$ cat config.mk
export PLATFORM = ihp-sg13g2
export DESIGN_NAME = vec_pair_reader
export DESIGN_NICKNAME = d
export VERILOG_FILES = /design/src/rtl/vread_pkg.sv /design/src/rtl/vread_out_stage.sv /design/src/rtl/vec_pair_reader.sv
export SDC_FILE = /design/constraint.sdc
export NUM_CORES = 1
export LEC_CHECK = 0
export BUFFER_PORTS_ARGS = -buffer_cell sg13g2_buf_4
export CORE_UTILIZATION = 56
export CTS_CLUSTER_DIAMETER = 80
export DETAILED_ROUTE_END_ITERATION = 8
export PLACE_DENSITY = 0.87
export SYNTH_ARGS = -nofsm -noshare
export SYNTH_HDL_FRONTEND = slang
export SYNTH_HIERARCHICAL = 1
export SYNTH_SLANG_ARGS = --single-unit
$ cat constraint.sdc
create_clock -name clk -period 3.5 [get_ports clk]
set_clock_uncertainty 0.15 [all_clocks]
set_input_delay 0.35 -clock clk [delete_from_list [all_inputs] [get_ports clk]]
set_output_delay 0.35 -clock clk [all_outputs]
set_load 0.01 [all_outputs]
$ cat src/rtl/vread_pkg.sv
// Shared types and constants for the vector pair reader.
// Optional build macro: VREAD_STRIDE_EN (adds a word-stride input).
package vread_pkg;

  typedef enum logic [1:0] {
    IDLE,
    STREAM,
    DRAIN,
    FIN
  } state_t;

  localparam int WORD_BYTES = 4;
  localparam int ADDR_LSB   = 2;

  // Turn a word index into a byte address (32-bit modulo).
  function automatic logic [31:0] word_addr(
    input logic [31-ADDR_LSB:0] w
  );
    return 32'(w) * 32'(WORD_BYTES);
  endfunction

endpackage

$ cat src/rtl/vread_out_stage.sv
// Single-entry valid/ready output register for the pair stream.
// Loads a new pair on load; empties when the consumer accepts.
module vread_out_stage
  import vread_pkg::*;
#(
  parameter int DATA_W = 32
) (
  input  logic              clk,
  input  logic              rst,
  input  logic              load,
  input  logic [DATA_W-1:0] in_a,
  input  logic [DATA_W-1:0] in_b,
  input  logic              in_last,
  input  logic              out_ready,
  output logic              out_valid,
  output logic [DATA_W-1:0] out_a,
  output logic [DATA_W-1:0] out_b,
  output logic              out_last
);

  logic accept;

  assign accept = out_valid && out_ready;

  // Pair register: load wins, otherwise drop valid on accept.
  always_ff @(posedge clk) begin
    if (rst) begin
      out_valid <= 1'b0;
      out_a     <= '0;
      out_b     <= '0;
      out_last  <= 1'b0;
    end else if (load) begin
      out_valid <= 1'b1;
      out_a     <= in_a;
      out_b     <= in_b;
      out_last  <= in_last;
    end else if (accept) begin
      out_valid <= 1'b0;
    end
  end

endmodule

$ cat src/rtl/vec_pair_reader.sv
// Walks two vectors in lock-step and streams the element pairs.
// Optional build macro: VREAD_STRIDE_EN (adds an 8-bit word stride).
module vec_pair_reader
  import vread_pkg::*;
#(
  parameter int LEN_W  = 11,
  parameter int DATA_W = 32
) (
  input  logic              clk,
  input  logic              rst,
  input  logic              start,
  input  logic [31:0]       base_a,
  input  logic [31:0]       base_b,
  input  logic [LEN_W-1:0]  len,
`ifdef VREAD_STRIDE_EN
  input  logic [7:0]        stride,
`endif
  output logic [31:0]       addr_a,
  output logic [31:0]       addr_b,
  input  logic [DATA_W-1:0] rv_a,
  input  logic [DATA_W-1:0] rv_b,
  output logic              out_valid,
  input  logic              out_ready,
  output logic [DATA_W-1:0] out_a,
  output logic [DATA_W-1:0] out_b,
  output logic              out_last,
  output logic              busy,
  output logic              done
);

  localparam int WA_W = 32 - ADDR_LSB;

  state_t           state_q;
  state_t           state_d;
  logic [WA_W-1:0]  abase_q;
  logic [WA_W-1:0]  bbase_q;
  logic [WA_W-1:0]  off_q;
  logic [WA_W-1:0]  step;
  logic [LEN_W-1:0] len_q;
  logic [LEN_W-1:0] idx_q;
  logic             is_last;
  logic             load;
  logic             accept;
  logic             take;
  logic             unused_lsbs;

  assign unused_lsbs = ^{base_a[ADDR_LSB-1:0], base_b[ADDR_LSB-1:0]};

`ifdef VREAD_STRIDE_EN
  logic [7:0] stride_q;
  assign step = WA_W'(stride_q);
`else
  assign step = WA_W'(1);
`endif

  assign take    = (state_q == IDLE) && start;
  assign accept  = out_valid && out_ready;
  assign is_last = idx_q == (len_q - LEN_W'(1));
  assign addr_a  = word_addr(abase_q + off_q);
  assign addr_b  = word_addr(bbase_q + off_q);
  assign busy    = state_q != IDLE;
  assign done    = state_q == FIN;

  // State register.
  always_ff @(posedge clk) begin
    if (rst) state_q <= IDLE;
    else     state_q <= state_d;
  end

  // Next state and the output-stage load strobe.
  always_comb begin
    state_d = state_q;
    load    = 1'b0;
    unique case (state_q)
      IDLE: begin
        if (start) begin
          state_d = (len == '0) ? FIN : STREAM;
        end
      end
      STREAM: begin
        load = !out_valid || out_ready;
        if (load && is_last) state_d = DRAIN;
      end
      DRAIN: begin
        if (accept) state_d = FIN;
      end
      FIN: begin
        state_d = IDLE;
      end
      default: begin
        state_d = IDLE;
      end
    endcase
  end

  // Transfer context: bases and length latched at start, walk on load.
  always_ff @(posedge clk) begin
    if (rst) begin
      abase_q <= '0;
      bbase_q <= '0;
      off_q   <= '0;
      len_q   <= '0;
      idx_q   <= '0;
    end else if (take) begin
      abase_q <= base_a[31:ADDR_LSB];
      bbase_q <= base_b[31:ADDR_LSB];
      off_q   <= '0;
      len_q   <= len;
      idx_q   <= '0;
    end else if (load) begin
      off_q   <= off_q + step;
      idx_q   <= idx_q + LEN_W'(1);
    end
  end

`ifdef VREAD_STRIDE_EN
  // Stride is fixed for the whole transfer.
  always_ff @(posedge clk) begin
    if (rst)       stride_q <= 8'd1;
    else if (take) stride_q <= stride;
  end
`endif

  vread_out_stage #(
    .DATA_W (DATA_W)
  ) u_out (
    .clk       (clk),
    .rst       (rst),
    .load      (load),
    .in_a      (rv_a),
    .in_b      (rv_b),
    .in_last   (is_last),
    .out_ready (out_ready),
    .out_valid (out_valid),
    .out_a     (out_a),
    .out_b     (out_b),
    .out_last  (out_last)
  );

endmodule

==> results of run 1 <==
## registers in the layout, indices dropped and copies added, names as in the netlist
register         cells
bbase_q             30
u_out/out_valid      1
u_out/out_last       1
u_out/out_a         32
abase_q             30
state_q              2
len_q               11
u_out/out_b         32
idx_q               11
off_q               30
## what timing repair did
action,in CTS,in global routing
hold buffers,105,4
setup buffers,4,1
hold endpoints to repair,104,4
setup endpoints to repair,2,2
pin swaps,1,2
gates cloned,0,0
gates resized for setup,1,0
## placed cells by master (no fill, tap or decap), drive strengths merged, types with 15 or more instances in the layout
cell / n
a221oi: 19
a22oi: 15
nand3: 18
and2: 21
tiehi: 180
xnor2: 106
xor2: 57
inv: 45
a21oi: 179
dfrbpq: 180
nor2: 114
nand2: 270
nand2b: 76
nor3: 23
dlygate4sd3: 109
o21ai: 51
buf: 416
## per-layer routing
metal	vias to the layer above	share of wire (%)
Metal1	5607	-
Metal2	5203	55
Metal3	404	40
Metal4	0	5.1
Metal5	-	0
## critical path: stages, from the launching register on
cell and delay [ns]:
dfrbpq_1 0.23, buf_1 0.16, or2_1 0.10, a221oi_1 0.11
o21ai_1 0.24, a221oi_1 0.12, buf_2 0.12, nor4_2 0.22
or3_1 0.22, a22oi_1 0.10, or3_1 0.21, a21o_1 0.18
a21oi_1 0.16, a21oi_1 0.12, xnor2_1 0.11, buf_4 0.12
## synthesized netlist by cell type, drive strengths merged
master    n  area, sq um
nor2b    13          118
or2      14          127
tiehi     2         14.5
o21ai    51          463
and2     21          192
nand2   270         1960
or3       9          114
inv      33          180
dfrbpq  180         8820
a221oi   19          276
nand2b   76          695
nand4     8         87.1
and4      3         45.4
nand3b    1         12.7
nand3    18          163
nor2    114          827
xnor2   106         1540
nor4     14          185
buf     110         1120
a21oi   179         1750
mux2      2         36.3
xor2     57          827
and3      2         25.4
a21o     14          178
nor3     23          209
tielo     1         7.26
a22oi    15          163
## logic make-up (layout without fill, tap and decap cells)
group / after synthesis / count (layout) / synth area share, %
simple gates: 586 / 586 / 23.6
buf+inv: 143 / 570 / 6.47
other cells: 3 / 184 / 0.108
mux: 2 / 2 / 0.180
flops: 180 / 180 / 43.8
xor+xnor: 163 / 163 / 11.7
compound gates: 278 / 278 / 14.1
## metrics by stage
| step | area (sq um) | worst slack (ns) | hold slack [ns] |
|---|---|---|---|
| 2_1_floorplan | 21500 | 1.03 | 0.135 |
| 3_3_place_gp | 24900 | 0.513 | 0.145 |
| 3_5_place_dp | 24900 | 0.410 | 0.150 |
| 4_1_cts | 28200 | 0.156 | 0.000356 |
| 5_1_grt | 28300 | 0.00395 | 0.00199 |
| 6_report | 28300 | 0.134 | 0.0222 |
## layout make-up
type | instances | area (sq um) | share of cell area (%)
tie cells | 184 | 1340 | 4.72
multi-input cells | 1029 | 10000 | 35.4
clock buffers | 49 | 1500 | 5.32
repair buffers | 476 | 6380 | 22.5
flip-flops and latches | 180 | 8820 | 31.2
clock inverters | 12 | 65.3 | 0.231
inverters | 33 | 180 | 0.635
## power by group through the flow
stage / Combinational [mW] / Sequential [mW] / Clock (mW)
4_1_cts: 0.796 / 3.04 / 2.04
5_1_grt: 0.897 / 3.06 / 2.16
3_3_place_gp: 0.696 / 3.06 / 0
6_report: 0.831 / 3.05 / 2.06
3_5_place_dp: 0.714 / 3.07 / 0
2_1_floorplan: 0.440 / 3.04 / 0
## worst paths after layout
path	startpoint	end	slack [ns]	cells past startpoint
worst max-delay path	off_q[1]$_SDFFE_PP0P_	addr_a[30]	0.13	15
worst min-delay path	rv_b[28]	u_out/out_b[28]$_SDFFE_PP0P_	0.02	3
worst max register to register	state_q[1]$_SDFFE_PP0P_	off_q[29]$_SDFFE_PP0P_	0.58	12
worst min register to register	u_out/out_b[17]$_SDFFE_PP0P_	u_out/out_b[17]$_SDFFE_PP0P_	0.16	2
==> key figures, run 1 <==
Global routing
  – GR Util Metal4: 0.633%
  – Metal2 GRT Util: 37.1%
  – Metal3 usage: 18.6%
  – First-pass GRT wire length: 79,700 microns
  – GR peak layer: Metal2
  – Initial antenna violation count: 0
  – Vias in the first global route: 11,100
  – GRT Util Overall: 13.6%
  – Largest net degree at the start of global routing: 17
  – Total gr overflow: 0

Logic synthesis
  – Number of synthesis warnings: 4
  – Syn avg cell area: approximately 15 sq um
  – Yosys reg bits: 180
  – Netlist cell types: 37
  – Mapped Area: 20,100 sq um
  – Seq/Total Area, Yosys: roughly 44%
  – Cell count after synthesis: 1,355

Worst setup path
  – CP Class: flip-flop to primary output
  – Worst Path Required: roughly 3.0 ns
  – Crit-path max FO: 5
  – Arrival time worst endpoint: between 2 and 3 ns
  – Critical Path End Type: primary output
  – Worst setup SP type: flip-flop

Power
  – Clock share of power: 34.6%
  – Switch Pwr: 1.18 mW
  – Pint: between 4 and 5 mW
  – Pwr/cell area: 210 nW/um^2
  – Power Total: between 5 and 6 mW
  – Switching share of power: approximately a fifth
  – P_leak: 676 nW
  – Flop pwr share: 51.4%
  – Comb power frac: roughly 14%
  – Peak VDD IR: about 6100 uV

Outcome
  – Outcome: complete, but fails checks
  – Violated checks: max-fanout violations

Drt
  – Metal4 wire len: 2660 microns
  – WL Metal2: 28,800 microns
  – ANT nets after route: 0
  – Routed wl Metal3: 20,900 microns
  – Number of remaining DRC errors: 0
  – Vias/cell: between 5 and 6
  – Vias: 11,200
  – DR iter-0 viols: 924
  – DR pass1 iterations: 5
  – Routed wire length: ~52,000 microns
  – Post-DR wirelength/cell: 26.7 microns

STA
  – Worst-Margin Slew: 0.418 ns
  – Final setup vio count: 0
  – Fmax: 297 MHz
  – Slew margin rel.: a little over four fifths
  – Final hold vios: 0
  – RSZ-0062 raised after global routing: false
  – Final Max Tran Viols: 0
  – Max-fanout violation count: 1
  – Setup TNS: 0 ns
  – Min Tclk post-route: roughly 3.4 ns
  – Final Cycle Share: 96.2%

CTS
  – Num CTS Buffers: 49
  – Later-pin clock latency in the skew report: 0.37 ns
  – Clock Sinks: 180
  – Clk pin slew, worst setup/hold paths: about 0.030 ns
  – Clk buf depth: 3
  – CTS root buffer: buf_8
  – H-tree levels: 5
  – CTS tree: done

Floorplan
  – Die area: 50,500 sq um
  – Die Span X: 225 microns
  – # rows: 49
  – Die Y: 225 microns
  – Io pins: 275
  – Core Area: 35,000 sq um
  – Initial Util: 57.5%
  – # Taps: 0

Layout
  – Layout Nets: 2,096
  – Share of layout cells above drive strength 1: between 10% and 20%
  – Fill count: 1,318
  – Ant. Diodes: 0
  – Area grow syn2layout: 40.5%
  – Final core utilization: 80.8%
  – Finished Layout Cells: 1,963

Place
  – Hpwl dp: roughly 36,000 microns
  – Routability cong.: 0.610
  – Placed cell count: 1,788
  – Buffers added on ports: 266

Run
  – Max-Cap Viols: 0

Hold path
  – Worst Hold Class: input pin to flip-flop
(Power assumes the default switching activity.)
==> run 2, diff against run 1 <==
Settings changed: ABC_AREA set to 1.
==> run 2 against run 1 <==
The flow finishes with violations (max-fanout violations, negative setup slack); sequential cell count did not move; worst hold slack lost 0.00060 ns; routed wire length increased by 12%; synthesized area down 2.1%; design area increased by 1.0%; critical path depth is 22 higher; register-to-register slack got worse by 0.27 ns; core utilization increased by 1.7 points; global-route usage increased by 0.53 points; die area down 1.8%; maximum frequency shrank 11%; largest cell class unchanged.
==> key figures, run 2 <==
Worst setup path
  – Crit-path max FO: 4
  – Crit path buffers/inverters: 5
  – Worst Path Required: 3.00 ns
  – Worst setup SP type: flip-flop
  – Arrival time worst endpoint: 3.29 ns
  – CP max stage cell: dfrbpq_2
  – Slowest stage delay, CP: 0.21 ns
  – Critical Path End Type: primary output
  – R2R Setup Slk: slightly above 0.3 ns
  – Most used cell, CP: nand2_2
  – CP top delay family: simple AND/OR/NAND/NOR gates
  – CP Class: flip-flop to primary output

Power
  – Comb power frac: 16.8%
  – Clock share of power: 33.1%
  – Pwr/cell area: 219 nW/um^2
  – Switch Pwr: 1.39 mW
  – Flop pwr share: 50.0%
  – Pint: 4.88 mW
  – Switching share of power: 22.2%
  – Power Total: 6.27 mW
  – P_leak: 650 nW
  – Peak VDD IR: 7160 uV

STA
  – Max-fanout violation count: 1
  – Worst-Margin Slew: around 0.26 ns
  – Final hold slack: approximately 0.022 ns
  – Final hold vios: 0
  – Fmax: 264 MHz
  – Slew margin rel.: about nine tenths
  – Final Cycle Share: 108%
  – Final setup vio count: 16
  – Setup slack after layout: -0.293 ns
  – RSZ-0062 raised after global routing: true
  – Min Tclk post-route: ~3.8 ns
  – Final Max Tran Viols: 0

Drt
  – Routed wire length: roughly 59,000 microns
  – Metal4 wire len: 6630 microns
  – Routed wl Metal3: 22,300 microns
  – WL Metal2: 29,800 microns
  – ANT nets after route: 0
  – Post-DR wirelength/cell: 27.0 microns
  – Number of remaining DRC errors: 0
  – DR iter-0 viols: 1,082
  – Vias/cell: 5.75
  – DR pass1 iterations: 7
  – Vias: 12,500

Logic synthesis
  – Netlist cell types: 31
  – Share of the synthesized area in the top cell type: 44.7%
  – Number of synthesis warnings: 4
  – Top_reg_cell synth: dfrbpq_1
  – Synth area leaders: dfrbpq_1 45%, nand2_1 10%, nor2_1 6.1%
  – Seq/Total Area, Yosys: ~45%
  – Synth area leader: dfrbpq_1
  – Mapped Area: slightly below 20,000 sq um
  – Synth top cells by count: 281 x nand2_1, 209 x inv_1, 180 x dfrbpq_1
  – Count leader, synth: nand2_1
  – Syn avg cell area: 13.8 sq um
  – Yosys reg bits: 180
  – Cell count after synthesis: ~1,400

CTS
  – CTS root buffer: buf_8
  – CTS tree: done
  – H-tree levels: 5
  – Num CTS Buffers: 49
  – Clk buf depth: 3
  – Later-pin clock latency in the skew report: ~0.37 ns
  – Clock Sinks: 180
  – Clk pin slew, worst setup/hold paths: 0.03 ns

Floorplan
  – # Taps: 0
  – Die Y: 223 microns
  – Io pins: 275
  – # rows: 49
  – Core Area: approximately 35,000 sq um
  – Initial Util: 56.8%
  – Die area: 49,500 sq um
  – Die Span X: 223 microns

Global routing
  – First-pass GRT wire length: 80,900 microns
  – Vias in the first global route: 11,500
  – Largest net degree at the start of global routing: 17
  – Total gr overflow: 0
  – GRT Util Overall: 14.1%
  – Initial antenna violation count: 0

Place
  – Buffers added on ports: 266
  – Setup WS pre-CTS: 0.156 ns
  – Placed cell count: between 1,500 and 2,000
  – Routability cong.: 0.617
  – Hpwl dp: 35,700 microns
  – DP Area: 24,500 sq um

Layout
  – Area grow syn2layout: 45.0%
  – Fill count: 1,242
  – Design area: 28,600 sq um
  – Multi-input logic area: 9140 sq um
  – Most common cell after layout, fill and taps aside: buf_4
  – Share of layout cells above drive strength 1: 25.7%
  – Layout Nets: 2,310
  – Most frequent cells in the layout: 263 x buf_4, 250 x buf_1, 215 x inv_1, 209 x nand2_1, 180 x tiehi
  – Top flop regs: u_out/out_a x32, u_out/out_b x32
  – Finished Layout Cells: ~2,200
  – Register area: 8830 sq um
  – Ant. Diodes: 0

Run
  – Max-Cap Viols: 0

Outcome
  – Violated checks: max-fanout violations, negative setup slack
  – Outcome: complete, but fails checks

Hold path
  – Worst Hold Class: input pin to flip-flop
## run 2: final timing paths
path,start,to,cells past startpoint
worst max-delay path,off_q[1]$_SDFFE_PP0P_,addr_a[31],37
worst min-delay path,rv_a[6],u_out/out_a[6]$_SDFFE_PP0P_,3
worst max register to register,off_q[0]$_SDFFE_PP0P_,off_q[29]$_SDFFE_PP0P_,32
worst min register to register,bbase_q[29]$_SDFFE_PP0P_,bbase_q[29]$_SDFFE_PP0P_,2
## run 2: area by class of cell
| cell class | instances | share of cell area, % |
|---|---|---|
| Inverter | 212 | 4.14 |
| Clock inverter | 12 | 0.229 |
| Timing Repair Buffer | 569 | 22.8 |
| Sequential cell | 180 | 30.9 |
| Multi-Input combinational cell | 971 | 32.0 |
| Tie cell | 184 | 4.67 |
| Clock buffer | 49 | 5.26 |
## run 2: worst min-delay path, cell delays in order
cell and delay [ns]:
buf_4 0.06, nor2_2 0.06, nor3_2 0.03
## run 2: what timing repair did
action                     in CTS  in global routing
hold endpoints to repair       35                  2
setup buffers                 157                106
resized for setup              20                 99
pin swaps                       9                 26
setup endpoints to repair      10                 29
hold buffers                   35                  2
## run 2: kinds of logic after synthesis
| group | synth area share [%] |
|---|---|
| DFF | 44.7 |
| other | 0.110 |
| AOI/OAI and AO/OA | 9.12 |
| xor gates and xnor gates | 3.76 |
| and+or+nand+nor | 31.9 |
| buffers and inverters | 10.4 |
## run 2: power groups by stage
| stage | registers (mW) | clock network [mW] | logic [mW] |
|---|---|---|---|
| 2_1_floorplan | 3.14 | 0 | 0.538 |
| 3_5_place_dp | 3.15 | 0 | 0.936 |
| 5_1_grt | 3.15 | 2.18 | 1.14 |
| 3_3_place_gp | 3.14 | 0 | 0.905 |
| 6_report | 3.14 | 2.08 | 1.06 |
| 4_1_cts | 3.12 | 2.05 | 0.973 |
## run 2: metal layers
layer / global-route usage (%) / share of wire, % / vias up
Metal5: 0 / 0.16 / -
Metal3: 20.1 / 38 / 898
Metal4: 1.02 / 11 / 32
Metal1: - / - / 5919
Metal2: 37.0 / 51 / 5661
## run 2: stage by stage
| step | utilization [%] | setup TNS (ns) |
|---|---|---|
| floorplan | - | 0 |
| global placement | 70.7 | 0 |
| detailed placement | 70.7 | 0 |
| CTS | 80.3 | -0.0874 |
| global route | 82.4 | -7.01 |
| finish | 82.4 | -2.08 |
==> run 3, diff against run 2 <==
Clock period 3.5 ns to 4.1 ns, I/O delays scaled along.
==> run 3 against run 2 <==
Routed wire length fell by 27%; critical endpoint is now addr_a[30]; critical path depth fell by 4; setup slack improved by 0.57 ns; the run ends with max-fanout violations unresolved; register-to-register slack improved by 0.75 ns; cell count fell by 10%; sequential power fell by 15%; count of clock-buffer cells in the layout did not move; worst hold slack improved by 0.036 ns; combinational power fell by 24%.
==> key figures, run 3 (synthesized netlist as in run 2, its figures left out) <==
Power
  – Peak VDD IR: 2710 uV
  – Comb power frac: 15.5%
  – Pwr/cell area: 199 nW/um^2
  – Flop pwr share: 51.2%
  – Switching share of power: around 20%
  – Clock share of power: 33.3%
  – Pint: 4.14 mW
  – Switch Pwr: ~1.1 mW
  – P_leak: 733 nW

Drt
  – Metal4 wire len: 1390 microns
  – Vias: ~10,000
  – Routed wire length: 42,800 microns
  – WL Metal2: 22,500 microns
  – Post-DR wirelength/cell: roughly 22 microns
  – DR pass1 iterations: 5
  – DR iter-0 viols: 518
  – Vias/cell: 5.15
  – Routed wl Metal3: 19,000 microns
  – ANT nets after route: 0
  – Number of remaining DRC errors: 0

Layout
  – Share of layout cells above drive strength 1: 23.5%
  – Ant. Diodes: 0
  – Area grow syn2layout: 32.9%
  – Layout Nets: 2,084
  – Top flop regs: u_out/out_a x32, u_out/out_b x32
  – Most common cell after layout, fill and taps aside: nand2_1
  – Most frequent cells in the layout: 273 x nand2_1, 266 x buf_4, 220 x inv_1, 180 x tiehi, 178 x dfrbpq_1

STA
  – Setup slack after layout: around 0.28 ns
  – Final hold slack: 0.0575 ns
  – Final Cycle Share: 93.1%
  – Worst-Margin Slew: about 0.25 ns
  – Final hold vios: 0
  – Fmax: 262 MHz
  – Final Max Tran Viols: 0
  – Final setup vio count: 0
  – Min Tclk post-route: 3.82 ns
  – Max-fanout violation count: 1
  – Slew margin rel.: 89.9%

Worst setup path
  – Slowest stage delay, CP: around 0.22 ns
  – Crit-path max FO: 6
  – Worst Path Required: approximately 3.5 ns
  – Most used cell, CP: nand2_1
  – Arrival time worst endpoint: 3.26 ns
  – Critical Path End Type: primary output
  – CP max stage cell: dfrbpq_2
  – R2R Setup Slk: 1.06 ns
  – CP Class: flip-flop to primary output
  – R2R cell count: 32
  – Worst setup SP type: flip-flop

Global routing
  – GRT Util Overall: 11.5%
  – Total gr overflow: 0
  – Initial antenna violation count: 0
  – Vias in the first global route: 10,400
  – First-pass GRT wire length: 67,100 microns
  – Largest net degree at the start of global routing: 17

Hold path
  – Hold depth: 2
  – Worst Hold Class: input pin to flip-flop

Floorplan
  – Initial Util: 56.8%
  – Die area: roughly 50,000 sq um
  – # rows: roughly 50
  – Die Y: ~220 microns
  – Io pins: 275
  – Die Span X: 223 microns
  – # Taps: 0
  – Core Area: 34,700 sq um

Place
  – Setup WS pre-CTS: 0.630 ns
  – Hpwl dp: approximately 35,000 microns
  – Buffers added on ports: roughly 270
  – Routability cong.: roughly 0.6

Outcome
  – Outcome: complete, but fails checks
  – Violated checks: max-fanout violations

CTS
  – Later-pin clock latency in the skew report: 0.37 ns
  – CTS tree: done
  – Num CTS Buffers: 49
  – CTS root buffer: buf_8
  – Clock Sinks: 180
  – Clk pin slew, worst setup/hold paths: 0.03 ns
  – H-tree levels: 5
  – Clk buf depth: 3
  – CTS Hold Bufs: 0

Run
  – Max-Cap Viols: 0
## run 3: cell count changes in the layout (fill, tap and decap cells not counted), moves of 7 or more
cell / before / now
nand2_1: 209 / 273
nand2_2: 85 / 21
dlygate4sd3_1: 37 / 0
buf_2: 11 / 0
buf_1: 250 / 76
buf_8: 41 / 34
## run 3: worst max-delay path: cells and delay by family (launching register included)
family,cells,cell delay (ns)
AO/OA/AOI/OAI,1,0.08
buffers and inverters,2,0.15
AND/OR/NAND/NOR,30,2.45
flip-flops,1,0.22
## run 3: final timing paths
path | to | from
setup reg to reg | off_q[29]$_SDFFE_PP0P_ | off_q[0]$_SDFFE_PP0P_
hold / removal | u_out/out_a[22]$_SDFFE_PP0P_ | rst
hold reg to reg | len_q[10]$_SDFFE_PP0P_ | len_q[10]$_SDFFE_PP0P_
setup / recovery | addr_a[30] | off_q[1]$_SDFFE_PP0P_
## run 3: layout make-up
| type | instances | area, sq um |
|---|---|---|
| flip-flops and latches | 180 | 8820 |
| multi-input cells | 971 | 8860 |
| fillers | 1530 | 8490 |
| repair buffers | 343 | 4440 |
| inverters | 212 | 1160 |
| clock buffers | 49 | 1500 |
| clock inverters | 12 | 65.3 |
| tie cells | 184 | 1340 |
## run 3: what timing repair did
item                                    in CTS  in global routing
setup buffers                                0                  7
endpoints found under the setup margin       0                  4
resized for setup                            0                 12
## run 3: metal layers
layer	share of wire, %	track usage [%]
Metal5	0	0
Metal2	52	28.3
Metal4	3.2	0.284
Metal3	44	18.4
## run 3: metrics by stage
stage	instances	power, mW	cell area (sq um)	utilization [%]	TNS [ns]
after CTS	1944	5.23	26100	75.2	0
after floorplan	1607	3.14	21000	-	0
after global placement	1883	3.45	24500	70.7	0
after global routing	1951	5.40	26200	75.5	-0.00582
final	1951	5.21	26200	75.5	0
after detailed placement	1883	3.48	24500	70.7	0
## run 3: power by group through the flow
stage	Combinational (mW)	Clock, mW	Sequential [mW]
6_report	0.807	1.74	2.67
5_1_grt	0.889	1.84	2.68
4_1_cts	0.804	1.76	2.67
3_5_place_dp	0.798	0	2.69
3_3_place_gp	0.772	0	2.68
2_1_floorplan	0.460	0	2.68
